## src/rtl/spi_sample_tx_if.sv

```systemverilog
// Bus bundle for spi_sample_tx: the sample push from the filter, the SPI pins
// and the status outputs.
//   done/filtered : one-cycle sample strobe and its data word
//   sck/ce        : SPI clock and active-low chip enable from the MCU
//   sdo           : SPI data back to the MCU (CIPO)
//   ready         : at least one sample is buffered
//   overflow      : sticky, a sample was dropped on a full FIFO
// slave is the responder side; master is the filter/MCU side.
interface spi_sample_tx_if #(
  parameter int WIDTH = 32
);
  logic             done;
  logic [WIDTH-1:0] filtered;
  logic             sck;
  logic             ce;
  logic             sdo;
  logic             ready;
  logic             overflow;

  modport master (
    output done, filtered, sck, ce,
    input  sdo, ready, overflow
  );

  modport slave (
    input  done, filtered, sck, ce,
    output sdo, ready, overflow
  );
endinterface

```

## src/rtl/spi_sample_tx.sv

```systemverilog
// SPI mode-0 responder that returns buffered filter samples to the MCU.
// Samples arrive on bus.done/bus.filtered into a DEPTH-word FIFO; each full
// SPI frame shifts the oldest word out MSB-first on bus.sdo and then pops it.
// Ports:
//   clk   : system clock (at least 8x the SCK rate)
//   reset : synchronous, active-high
//   bus   : spi_sample_tx_if.slave (done, filtered, sck, ce in;
//           sdo, ready, overflow out)
//
// state  | meaning
// IDLE   | no transfer; sdo held at 0, waiting for a ce falling edge
// SHIFT  | frame in progress; count sck rises, shift on sck falls
// HOLD   | all WIDTH bits sent; ignore sck until ce rises
module spi_sample_tx #(
  parameter int WIDTH = 32,
  parameter int DEPTH = 4
) (
  input  logic           clk,
  input  logic           reset,
  spi_sample_tx_if.slave bus
);

  localparam int PTR_W = $clog2(DEPTH);
  localparam int CNT_W = PTR_W + 1;
  localparam int BIT_W = $clog2(WIDTH + 1);

  localparam logic [1:0] ST_IDLE  = 2'd0;
  localparam logic [1:0] ST_SHIFT = 2'd1;
  localparam logic [1:0] ST_HOLD  = 2'd2;

  // [0],[1] synchronise; [2] is the previous synced value for edge detect.
  logic [2:0]       sck_sync_q, sck_sync_d;
  logic [2:0]       ce_sync_q,  ce_sync_d;
  logic [1:0]       state_q,    state_d;
  logic [BIT_W-1:0] bit_cnt_q,  bit_cnt_d;
  logic [WIDTH-1:0] shift_q,    shift_d;
  logic             empty_load_q, empty_load_d;
  logic [WIDTH-1:0] mem_q [DEPTH];
  logic [WIDTH-1:0] mem_d [DEPTH];
  logic [PTR_W-1:0] wr_ptr_q, wr_ptr_d;
  logic [PTR_W-1:0] rd_ptr_q, rd_ptr_d;
  logic [CNT_W-1:0] count_q,  count_d;
  logic             ready_q,  ready_d;
  logic             overflow_q, overflow_d;

  logic             sck_rise, sck_fall, ce_rise, ce_fall;
  logic [BIT_W-1:0] bit_cnt_inc;
  logic             pop, push, full;

  assign sck_rise    =  sck_sync_q[1] & ~sck_sync_q[2];
  assign sck_fall    = ~sck_sync_q[1] &  sck_sync_q[2];
  assign ce_rise     =  ce_sync_q[1]  & ~ce_sync_q[2];
  assign ce_fall     = ~ce_sync_q[1]  &  ce_sync_q[2];
  assign bit_cnt_inc = bit_cnt_q + BIT_W'(1);
  assign full        = (count_q == CNT_W'(DEPTH));

  // Transfer FSM
  always_comb begin
    state_d      = state_q;
    bit_cnt_d    = bit_cnt_q;
    shift_d      = shift_q;
    empty_load_d = empty_load_q;
    pop          = 1'b0;
    case (state_q)
      ST_IDLE: begin
        if (ce_fall) begin
          // Head is only peeked here; it is popped once the full frame is out.
          shift_d      = (count_q != '0) ? mem_q[rd_ptr_q] : '0;
          empty_load_d = (count_q == '0);
          bit_cnt_d    = '0;
          state_d      = ST_SHIFT;
        end
      end
      ST_SHIFT: begin
        if (ce_rise) begin
          state_d = ST_IDLE;
        end else if (sck_rise) begin
          bit_cnt_d = bit_cnt_inc;
          if (bit_cnt_inc == BIT_W'(WIDTH)) begin
            pop     = ~empty_load_q;
            state_d = ST_HOLD;
          end
        end else if (sck_fall) begin
          shift_d = {shift_q[WIDTH-2:0], 1'b0};
        end
      end
      ST_HOLD: begin
        if (ce_rise) state_d = ST_IDLE;
      end
      default: state_d = ST_IDLE;
    endcase
  end

  // FIFO; a push into a full FIFO is accepted when a pop frees a slot in the
  // same cycle.
  always_comb begin
    sck_sync_d = {sck_sync_q[1:0], bus.sck};
    ce_sync_d  = {ce_sync_q[1:0], bus.ce};
    mem_d      = mem_q;
    wr_ptr_d   = wr_ptr_q;
    rd_ptr_d   = rd_ptr_q;
    count_d    = count_q;
    push       = bus.done & (~full | pop);
    overflow_d = overflow_q | (bus.done & full & ~pop);
    ready_d    = (count_q != '0);
    if (push) begin
      mem_d[wr_ptr_q] = bus.filtered;
      wr_ptr_d        = wr_ptr_q + PTR_W'(1);
    end
    if (pop) rd_ptr_d = rd_ptr_q + PTR_W'(1);
    case ({push, pop})
      2'b10:   count_d = count_q + CNT_W'(1);
      2'b01:   count_d = count_q - CNT_W'(1);
      default: count_d = count_q;
    endcase
  end

  // Synchronisers reset low so that a reset with ce held low does not look
  // like a fresh ce falling edge; the interrupted frame is then ignored.
  always_ff @(posedge clk) begin
    if (reset) begin
      sck_sync_q   <= '0;
      ce_sync_q    <= '0;
      state_q      <= ST_IDLE;
      bit_cnt_q    <= '0;
      shift_q      <= '0;
      empty_load_q <= 1'b0;
      mem_q        <= '{default: '0};
      wr_ptr_q     <= '0;
      rd_ptr_q     <= '0;
      count_q      <= '0;
      ready_q      <= 1'b0;
      overflow_q   <= 1'b0;
    end else begin
      sck_sync_q   <= sck_sync_d;
      ce_sync_q    <= ce_sync_d;
      state_q      <= state_d;
      bit_cnt_q    <= bit_cnt_d;
      shift_q      <= shift_d;
      empty_load_q <= empty_load_d;
      mem_q        <= mem_d;
      wr_ptr_q     <= wr_ptr_d;
      rd_ptr_q     <= rd_ptr_d;
      count_q      <= count_d;
      ready_q      <= ready_d;
      overflow_q   <= overflow_d;
    end
  end

  assign bus.sdo      = (state_q != ST_IDLE) & shift_q[WIDTH-1];
  assign bus.ready    = ready_q;
  assign bus.overflow = overflow_q;

endmodule

```

## src/flat_wrapper.sv

```systemverilog
// flat-port wrapper written by rule: the top's interface ports become plain ports
module spi_sample_tx_flat 
#(
  parameter int WIDTH = 32,
  parameter int DEPTH = 4
)
  (clk, reset, bus_done, bus_filtered, bus_sck, bus_ce, bus_sdo, bus_ready, bus_overflow);
  spi_sample_tx_if #(.WIDTH(WIDTH)) bus_i ();
  input  logic clk;
  input  logic reset;
  input wire logic [$bits(bus_i.done)-1:0] bus_done;
  input wire logic [$bits(bus_i.filtered)-1:0] bus_filtered;
  input wire logic [$bits(bus_i.sck)-1:0] bus_sck;
  input wire logic [$bits(bus_i.ce)-1:0] bus_ce;
  output wire logic [$bits(bus_i.sdo)-1:0] bus_sdo;
  output wire logic [$bits(bus_i.ready)-1:0] bus_ready;
  output wire logic [$bits(bus_i.overflow)-1:0] bus_overflow;
  assign bus_i.done = bus_done;
  assign bus_i.filtered = bus_filtered;
  assign bus_i.sck = bus_sck;
  assign bus_i.ce = bus_ce;
  assign bus_sdo = bus_i.sdo;
  assign bus_ready = bus_i.ready;
  assign bus_overflow = bus_i.overflow;
  spi_sample_tx #(.WIDTH(WIDTH), .DEPTH(DEPTH)) u_core (.clk(clk), .reset(reset), .bus(bus_i));
endmodule
```

## config.mk

```make
export PLATFORM = asap7
export DESIGN_NAME = spi_sample_tx_flat
export DESIGN_NICKNAME = d
export VERILOG_FILES = /design/src/rtl/spi_sample_tx_if.sv /design/src/rtl/spi_sample_tx.sv /design/src/flat_wrapper.sv
export SDC_FILE = /design/constraint.sdc
export NUM_CORES = 1
export LEC_CHECK = 0
export ABC_AREA = 1
export BUFFER_PORTS_ARGS = -buffer_cell BUFx4_ASAP7_75t_R
export CORE_ASPECT_RATIO = 0.75
export CORE_UTILIZATION = 35
export CORNER = TC
export DETAILED_ROUTE_END_ITERATION = 8
export PLACE_DENSITY = 0.57
export REMOVE_ABC_BUFFERS = 1
export SYNTH_ARGS = -nofsm -noshare
export SYNTH_HDL_FRONTEND = slang
export SYNTH_SLANG_ARGS = --single-unit
```

## constraint.sdc

```tcl
# times in ps, capacitances in fF
create_clock -name clk -period 570 [get_ports clk]
set_input_delay 28.5 -clock clk [delete_from_list [all_inputs] [get_ports clk]]
set_output_delay 28.5 -clock clk [all_outputs]
set_load 1 [all_outputs]
```

* Word-level counts from Yosys, hierarchy flattened
Cells that the tools add are included.
** Word-level totals
- Word-level logic and storage cells :: 94
- Register bits after elaboration :: 184
** Cells by class
- Bitwise logic cells :: 19
- Order comparisons :: 3
- Reductions and logical operators :: 11
- Equal/unequal tests :: 14
- Mux-type cells :: 27
- Add/subtract/negate cells :: 5
** Operators by type and width (count)
- 2-to-1 mux 32 bit :: 8
- bitwise mux 128 bit :: 1
- binary-select mux 32 bit (select 2 bit) :: 1
- demux 32 bit (select 2 bit) :: 1
- one-hot mux 32 bit (2 select lines) :: 1
- 2-to-1 mux 6 bit :: 3
- one-hot mux 6 bit (2 select lines) :: 1
- 2-to-1 mux 2 bit :: 5
- bitwise AND 1 bit :: 8
- inequality test 2 x 1 -> 1 bit (second input constant) :: 4
- AND reduction 4 bit :: 2
- NOT 1 bit :: 7
- adder 6 x 1 -> 6 bit (second input constant) :: 1
- equality test 6 bit (second input constant) :: 1
- >= comparator 3 bit (second input constant) :: 2
- inequality test 3 x 1 -> 1 bit (second input constant) :: 2
- NOT 2 -> 3 bit :: 2
- one-hot mux 2 bit (3 select lines) :: 1
- one-hot mux 3 bit (2 select lines) :: 1
- nonzero test 2 bit :: 3
- AND reduction 5 bit :: 1
- adder 2 x 1 -> 2 bit (second input constant) :: 2
- equality test 2 x 1 -> 1 bit (second input constant) :: 2
- equality test 2 bit (second input constant) :: 2
- other kinds (12) :: 17

* Longest topological paths before layout
Gate-level depths: netlist of run 1.
- Depth after elaboration :: 10
- Depth in mapped cells :: 12
- Mapped depth without buffers :: 10

* Worst setup path before layout of run 1
No wires, ideal clock.
- Path kind :: register -> register
- Start point :: reg u_core.state_q[1]
- End point :: reg u_core.mem_q[10] (netlist name)
- Arrival :: 297.8 ps
- Cell stages (with the launch flop) :: 12
- Required time :: 548.5 ps
- Setup slack :: 250.7 ps
- Period minus slack after synthesis :: 319.3 ps
- Path through :: DFFHQNx1 INVx2 NOR2x2 NAND2x2 NOR2x2 NAND2x2 NAND2x2 NAND2x2 BUFx3 BUFx3 OAI21x1 AOI21x1
** On the way
- Longest elaborated chain between the ends :: 4
** Ends and longest elaborated chain
- from (decl) :: line spi_sample_tx.sv:34 : logic [1:0] state_q, state_d;
- from (signal assigned) :: line spi_sample_tx.sv:137 : state_q <= state_d;
- equality test 2 x 1 -> 1 bit :: line spi_sample_tx.sv:64 : case (state_q)
- 2-to-1 mux 1 bit :: line spi_sample_tx.sv:64
- bitwise OR 1 bit :: line spi_sample_tx.sv:103 : push = bus.done & (~full | pop);
- bitwise AND 1 bit :: line spi_sample_tx.sv:103
- to (signal assigned) :: line spi_sample_tx.sv:141 : mem_q <= mem_d;
- to (decl) :: line spi_sample_tx.sv:38 : logic [WIDTH-1:0] mem_q [DEPTH];
No other way between the ends.
A chain may end at the register's enable or synchronous reset.

* Worst setup path after layout of run 1
- Start point :: reg u_core.state_q[0]
- End point :: reg u_core.mem_q[83] (netlist name)
Same word-level chain as after synthesis.

==> results of run 1 <==
[area by class of cell]
class	instances	area (sq um)
tap	136	3.97
timing repair buffer	111	9.97
clock buffer	25	7.74
clock inverter	7	1.09
sequential	184	53.7
inverter	165	7.39
fill	2127	282
multi-input combinational	778	88.7
[through the flow]
stage | power, uW | std cells | util [%] | hold slack, ps
finish | 1180 | 1406 | 37.9 | 3.54
global route | 1210 | 1406 | 37.9 | 0.810
CTS | 1190 | 1406 | 37.9 | 1.36
detailed placement | 719 | 1322 | 35.1 | 49.1
global placement | 718 | 1322 | 35.1 | 49.7
floorplan | 664 | 1127 | - | 23.2
[what timing repair did]
action	in CTS	in global routing
hold buffers	52	0
endpoints found under the hold margin	141	0
setup buffers	0	0
[final timing paths]
path / cells after the start / end / start / slack [ps]
setup / recovery: 10 / u_core.mem_q[83] / u_core.state_q[0] / 134
hold / removal: 3 / u_core.mem_q[16] / reset / 4
setup reg to reg: 10 / u_core.mem_q[83] / u_core.state_q[0] / 134
hold reg to reg: 1 / u_core.ce_sync_q[1] / u_core.ce_sync_q[0] / 49
[flip-flops by register name, indices dropped and copies added (netlist names)]
| name | flops |
|---|---|
| u_core.state_q | 2 |
| u_core.sck_sync_q | 3 |
| u_core.ce_sync_q | 3 |
| u_core.mem_q | 128 |
| u_core.shift_q | 32 |
| u_core.bus.overflow | 1 |
| u_core.rd_ptr_q | 2 |
| u_core.bit_cnt_q | 6 |
| u_core.wr_ptr_q | 2 |
| u_core.empty_load_q | 1 |
| u_core.count_q | 3 |
| u_core.bus.ready | 1 |
[layer usage]
metal	vias up	track usage, %	routed length, microns
M7	-	0	0
M6	0	0	0
M5	0	1.65	56
M4	43	1.19	151
M3	359	13.9	1550
M2	5919	18.4	1520
M1	4132	-	-
[worst reg2reg max path: cells and delay by family (launching register included)]
| family | cells | stage delay (ps) |
|---|---|---|
| buf+inv | 2 | 142 |
| compound gates | 1 | 15 |
| simple gates | 7 | 181 |
| flops | 1 | 89 |
[power by group]
part / internal [uW] / leakage (uW) / switching, uW / total [uW]
logic: 93.4 / 0.0981 / 168 / 262
clock network: 299 / 0.0131 / 172 / 471
registers: 432 / 0.0407 / 18.6 / 450
[layout by cell type (no fill, tap or decap), types with 8 or more instances in the layout]
cell / synthesis / final
AND2x2: 18 / 18
AND3x1: 15 / 15
AO21x1: 35 / 35
AO32x1: 32 / 32
AOI21x1: 156 / 156
BUFx16f: 0 / 16
BUFx2: 107 / 53
BUFx3: 15 / 15
BUFx4: 3 / 38
DFFHQNx1: 184 / 183
INVx1: 163 / 158
NAND2x1: 125 / 125
NAND3x1: 129 / 129
NOR2x1: 50 / 50
OA21x2: 65 / 65
OAI21x1: 133 / 133
OR3x1: 8 / 8
[kinds of logic (layout without fill, tap and decap cells)]
| group | count (synthesis) | in the layout |
|---|---|---|
| buffers and inverters | 304 | 308 |
| AOI/OAI and AO/OA | 425 | 425 |
| DFF | 184 | 184 |
| xor gates and xnor gates | 1 | 1 |
| and+or+nand+nor | 352 | 352 |
==> results.py, run 1 <==
metrics = {
    "die": {
        "rows": 68,
        "fp.dieArea_sq_um": 554,
        "die_w_microns": 26.9,
        "die_h_microns": 20.6,
        "initial_core_util_pct": 35.6,
        "coreArea_sq_um": 455,
        "pin_count": 40,
    },
    "synth": {
        "synth-simple-area-share_pct": 25.1,
        "synthAdderAreaFrac_pct": 0,
        "ys_types": 26,
        "synth_compound_area_share_pct": 29.5,
        "async_flop_share_pct": 0,
        "ys_ff_latch": 184,
        "synth_area_leaders": "DFFHQNx1, NAND3x1, AOI21x1",
        "ys_warn_count": 1,
        "ys.flop_type": "DFFHQNx1",
        "synth_xor_area_share_pct": 0.0989,
        "synth.avg_cell_area_sq_um": 0.128,
        "syn_inst": 1266,
        "synth_top_area_cell": "DFFHQNx1",
        "synth_comb_area_leader": "compound AO/OA/AOI/OAI gates",
        "ys_top_cells_by_count": "DFFHQNx1, INVx1, AOI21x1",
        "yosysMostFrequentCell": "DFFHQNx1",
        "synth_top_area_share_pct": 33.1,
        "seq_area_frac_synth_pct": 33.1,
        "netlist_area_sq_um": 162,
    },
    "job": {
        "cap_violations": 0,
    },
    "route": {
        "drt-total-wl_microns": 3270,
        "drcViolationCount": 0,
        "ant_nets": 0,
        "wire_per_inst_microns": 2.33,
        "vias": 10453,
        "drt_first_pass_iters": 4,
        "first_iter_violations": 177,
        "viasPerCell": 7.43,
    },
    "clock_network": {
        "clockBufferDepth": 2,
        "h-tree-depth": 4,
        "ctsResizeCount": 0,
        "clk_pin_slew_ps": 15,
        "root_buffer": "BUFx8",
        "clock_latency_ps": 84,
        "cts_buffers": 17,
        "cts_sinks": 184,
        "cts_tree": "built",
    },
    "power": {
        "p_leak_uw": 0.152,
        "p_per_area_nw_per_um2": 6860,
        "peakVddDrop_v": 0.00270,
    },
    "critical_path": {
        "worst-path-buf-inv": 2,
        "critPathTopFamily": "simple AND/OR/NAND/NOR gates",
        "cp.required_ps": 638,
        "crit_path_max_incr_delay_ps": 89,
        "critPathSlowestCell": "DFFHQNx1",
        "worstPathArrival_ps": 504,
        "cp_cell_sequence": "NOR2x2 -> NAND2x2 -> NOR2x2 -> NAND2x2 -> NAND2x2 -> NAND2x2 -> INVx6 -> BUFx3 -> NAND3x1 -> AOI21x1",
        "critical_path_class": "reg2reg",
        "worstSetupStartpointType": "flop",
        "cp_max_fo": 66,
        "endpoint_kind": "flop",
        "crit_top_cell": "NAND2x2",
    },
    "timing": {
        "clock_skew_ps": 9.39,
        "fmax_mhz": 2290,
        "post-route-min-period_ps": 436,
        "setup_viol": 0,
        "drv_slew": 0,
        "hold_viol_final": 0,
        "worstMarginPinSlew_ps": 243,
        "final.setup.worst_slack_ps": 134,
        "fin_setup_tns_ps": 0,
        "rsz0062_at_grt": "false",
        "period_share_pct": 76.5,
        "slew_headroom_pct": 24.2,
    },
    "grt": {
        "grt_pass1_vias": 9503,
        "grt_first_pass_wirelength_microns": 5090,
        "track_usage_pct": 7.22,
        "grt_max_degree": 131,
        "overflow": 0,
    },
    "finish": {
        "area_delta_synth_final_pct": 6.44,
        "diodes": 0,
        "final_cell_area_sq_um": 173,
        "drive_above_1_share_pct": 19.1,
        "nNetsFinal": 1294,
    },
    "placed_design": {
        "dp_slack_ps": 144,
        "port_buffers": 39,
        "hpwl_microns": 1850,
        "gp_congestion": 0.536,
        "place_area_sq_um": 160,
    },
    "run_status": {
        "status": "finished, final reports clean",
    },
    "min_path": {
        "hold_path_class": "in2reg",
    },
}
(Power assumes the default switching activity.)
==> inputs of run 2 (changes only) <==
--- a/config.mk
+++ b/config.mk
@@ -5,13 +5,13 @@
 export SDC_FILE = /design/constraint.sdc
 export NUM_CORES = 1
 export LEC_CHECK = 0
-export ABC_AREA = 1
+export ABC_AREA = 0
 export BUFFER_PORTS_ARGS = -buffer_cell BUFx4_ASAP7_75t_R
 export CORE_ASPECT_RATIO = 0.75
 export CORE_UTILIZATION = 35
 export CORNER = TC
 export DETAILED_ROUTE_END_ITERATION = 8
-export PLACE_DENSITY = 0.57
+export PLACE_DENSITY = 0.59
 export REMOVE_ABC_BUFFERS = 1
 export SYNTH_ARGS = -nofsm -noshare
 export SYNTH_HDL_FRONTEND = slang
==> constraint.sdc (replaced) <==
# times in ps, capacitances in fF
create_clock -name clk -period 390 [get_ports clk]
set_input_delay 19.5 -clock clk [delete_from_list [all_inputs] [get_ports clk]]
set_output_delay 19.5 -clock clk [all_outputs]
set_load 1 [all_outputs]
==> results.py, run 2 <==
metrics = {
    "run_status": {
        "status": "finished, final reports clean",
    },
    "placed_design": {
        "hpwl_microns": 1800,
        "gp_congestion": 0.551,
        "place_area_sq_um": 137,
        "port_buffers": 39,
    },
    "finish": {
        "final_common_cell": "OA211x2",
        "largest_reg_flops": 128,
        "final_cell_area_sq_um": 150,
        "drive_above_1_share_pct": 39.4,
        "biggestRegsByFlops": "u_core.mem_q (128), u_core.shift_q (32), u_core.bit_cnt_q (6)",
        "regMostFlops": "u_core.mem_q",
        "area_delta_synth_final_pct": 11.9,
        "nNetsFinal": 1131,
        "final_cell_mix": "OA211x2, DFFHQNx1, INVx1",
        "diodes": 0,
        "final_util_pct": 39.7,
    },
    "timing": {
        "fmax_mhz": 2900,
        "fin_setup_tns_ps": 0,
        "setup_viol": 0,
        "post-route-min-period_ps": 345,
        "clock_skew_ps": 8.23,
        "slew_headroom_pct": 46.9,
        "hold_viol_final": 0,
        "rsz0062_at_grt": "false",
        "worstMarginPinSlew_ps": 170,
        "period_share_pct": 88.6,
        "drv_slew": 0,
    },
    "synth": {
        "synth_area_leaders": "DFFHQNx1, OA211x2, BUFx2",
        "ys.flop_type": "DFFHQNx1",
        "ys_warn_count": 1,
        "seq_area_frac_synth_pct": 40.0,
        "ys_top_cells_by_count": "OA211x2, DFFHQNx1, INVx1",
        "synth.avg_cell_area_sq_um": 0.130,
        "async_flop_share_pct": 0,
        "syn_inst": 1033,
        "ys_ff_latch": 184,
        "ys_types": 26,
        "yosysMostFrequentCell": "OA211x2",
        "synth_top_area_cell": "DFFHQNx1",
        "synth_top_area_share_pct": 40.0,
        "netlist_area_sq_um": 134,
    },
    "critical_path": {
        "cp_max_fo": 21,
        "critical_path_class": "reg2reg",
        "endpoint_kind": "flop",
        "worstPathArrival_ps": 410,
        "critPathSlowestCell": "DFFHQNx1",
        "worstSetupStartpointType": "flop",
        "crit_path_max_incr_delay_ps": 66,
        "cp_cell_sequence": "INVx1 -> AND5x1 -> AO31x2 -> AND4x1 -> BUFx3 -> OA211x2",
        "cp.required_ps": 455,
    },
    "power": {
        "p_leak_uw": 0.140,
        "peakVddDrop_v": 0.00363,
        "p_per_area_nw_per_um2": 9410,
        "finalPower_uw": 1410,
    },
    "route": {
        "drt-total-wl_microns": 2990,
        "drcViolationCount": 0,
        "wire_per_inst_microns": 2.43,
        "ant_nets": 0,
        "viasPerCell": 8.11,
        "drt_first_pass_iters": 4,
        "first_iter_violations": 258,
        "vias": 9979,
    },
    "clock_network": {
        "root_buffer": "BUFx8",
        "clockBufferDepth": 2,
        "clock_latency_ps": 81,
        "cts_buffers": 17,
        "h-tree-depth": 4,
        "clk_pin_slew_ps": 14,
        "cts_tree": "built",
        "cts_setup_buffers": 0,
        "cts_sinks": 184,
    },
    "die": {
        "die_w_microns": 24.6,
        "rows": 62,
        "initial_core_util_pct": 35.5,
        "die_h_microns": 19.0,
        "fp.dieArea_sq_um": 466,
        "pin_count": 40,
        "coreArea_sq_um": 378,
    },
    "grt": {
        "grt_pass1_vias": 8695,
        "track_usage_pct": 7.68,
        "grt_max_degree": 84,
        "grt_first_pass_wirelength_microns": 4600,
        "overflow": 0,
    },
    "min_path": {
        "hold_path_class": "in2reg",
    },
    "job": {
        "cap_violations": 0,
    },
}
-- run 2: worst paths after layout --
kind	from	endpoint	slack (ps)	cells after the start
setup / recovery	u_core.bit_cnt_q[4]	u_core.mem_q[51]	45	6
hold / removal	bus_filtered[10]	u_core.mem_q[42]	13	4
setup reg to reg	u_core.bit_cnt_q[4]	u_core.mem_q[51]	45	6
hold reg to reg	u_core.ce_sync_q[0]	u_core.ce_sync_q[1]	49	1
-- run 2: cell families after synthesis --
kind of cell    synth area share, %
buf+inv                        11.0
simple gates                   14.3
xor+xnor                      0.120
compound gates                 34.6
flops                          40.0
-- run 2: layer usage --
metal	vias up	global-route usage, %	wire (microns)
M1	3848	-	-
M2	5583	20.7	1390
M3	493	13.5	1310
M4	55	2.08	243
M5	0	1.36	47
M6	0	0	0
M7	-	0	0
-- run 2: layout make-up --
cell class                      count  area (sq um)
Sequential cell                   184          53.7
Tap cell                          124          3.62
Multi-Input combinational cell    591          65.8
Inverter                          153          6.72
Timing Repair Buffer              147          12.8
Clock inverter                      6         0.598
Fill cell                        1853           228
Clock buffer                       25          6.88
-- run 2: worst max-delay path, delay by kind of cell, from the launching register on --
kind	cells	cell delay [ps]
AND/OR/NAND/NOR	2	105
AO/OA/AOI/OAI	2	86
buffers and inverters	2	66
flip-flops	1	66
-- run 2: power breakdown --
part | switching, uW | internal, uW | total, uW
clock network | 240 | 379 | 620
registers | 15.3 | 601 | 616
logic | 88.6 | 88.1 | 177
total | 344 | 1070 | 1410
-- run 2: repair_timing --
item | CTS | global route
gates resized for setup | 0 | 0
hold buffers | 73 | 0
endpoints found under the hold margin | 132 | 0
-- run 2: through the flow --
stage                     hold slack [ps]  cells  worst slack, ps
final                                12.8   1230             44.6
after global routing                 11.0   1230             28.3
after CTS                            10.0   1230             44.4
after detailed placement             49.2   1126             46.4
after global placement               49.0   1126             48.2
after floorplan                      14.2    928             -245
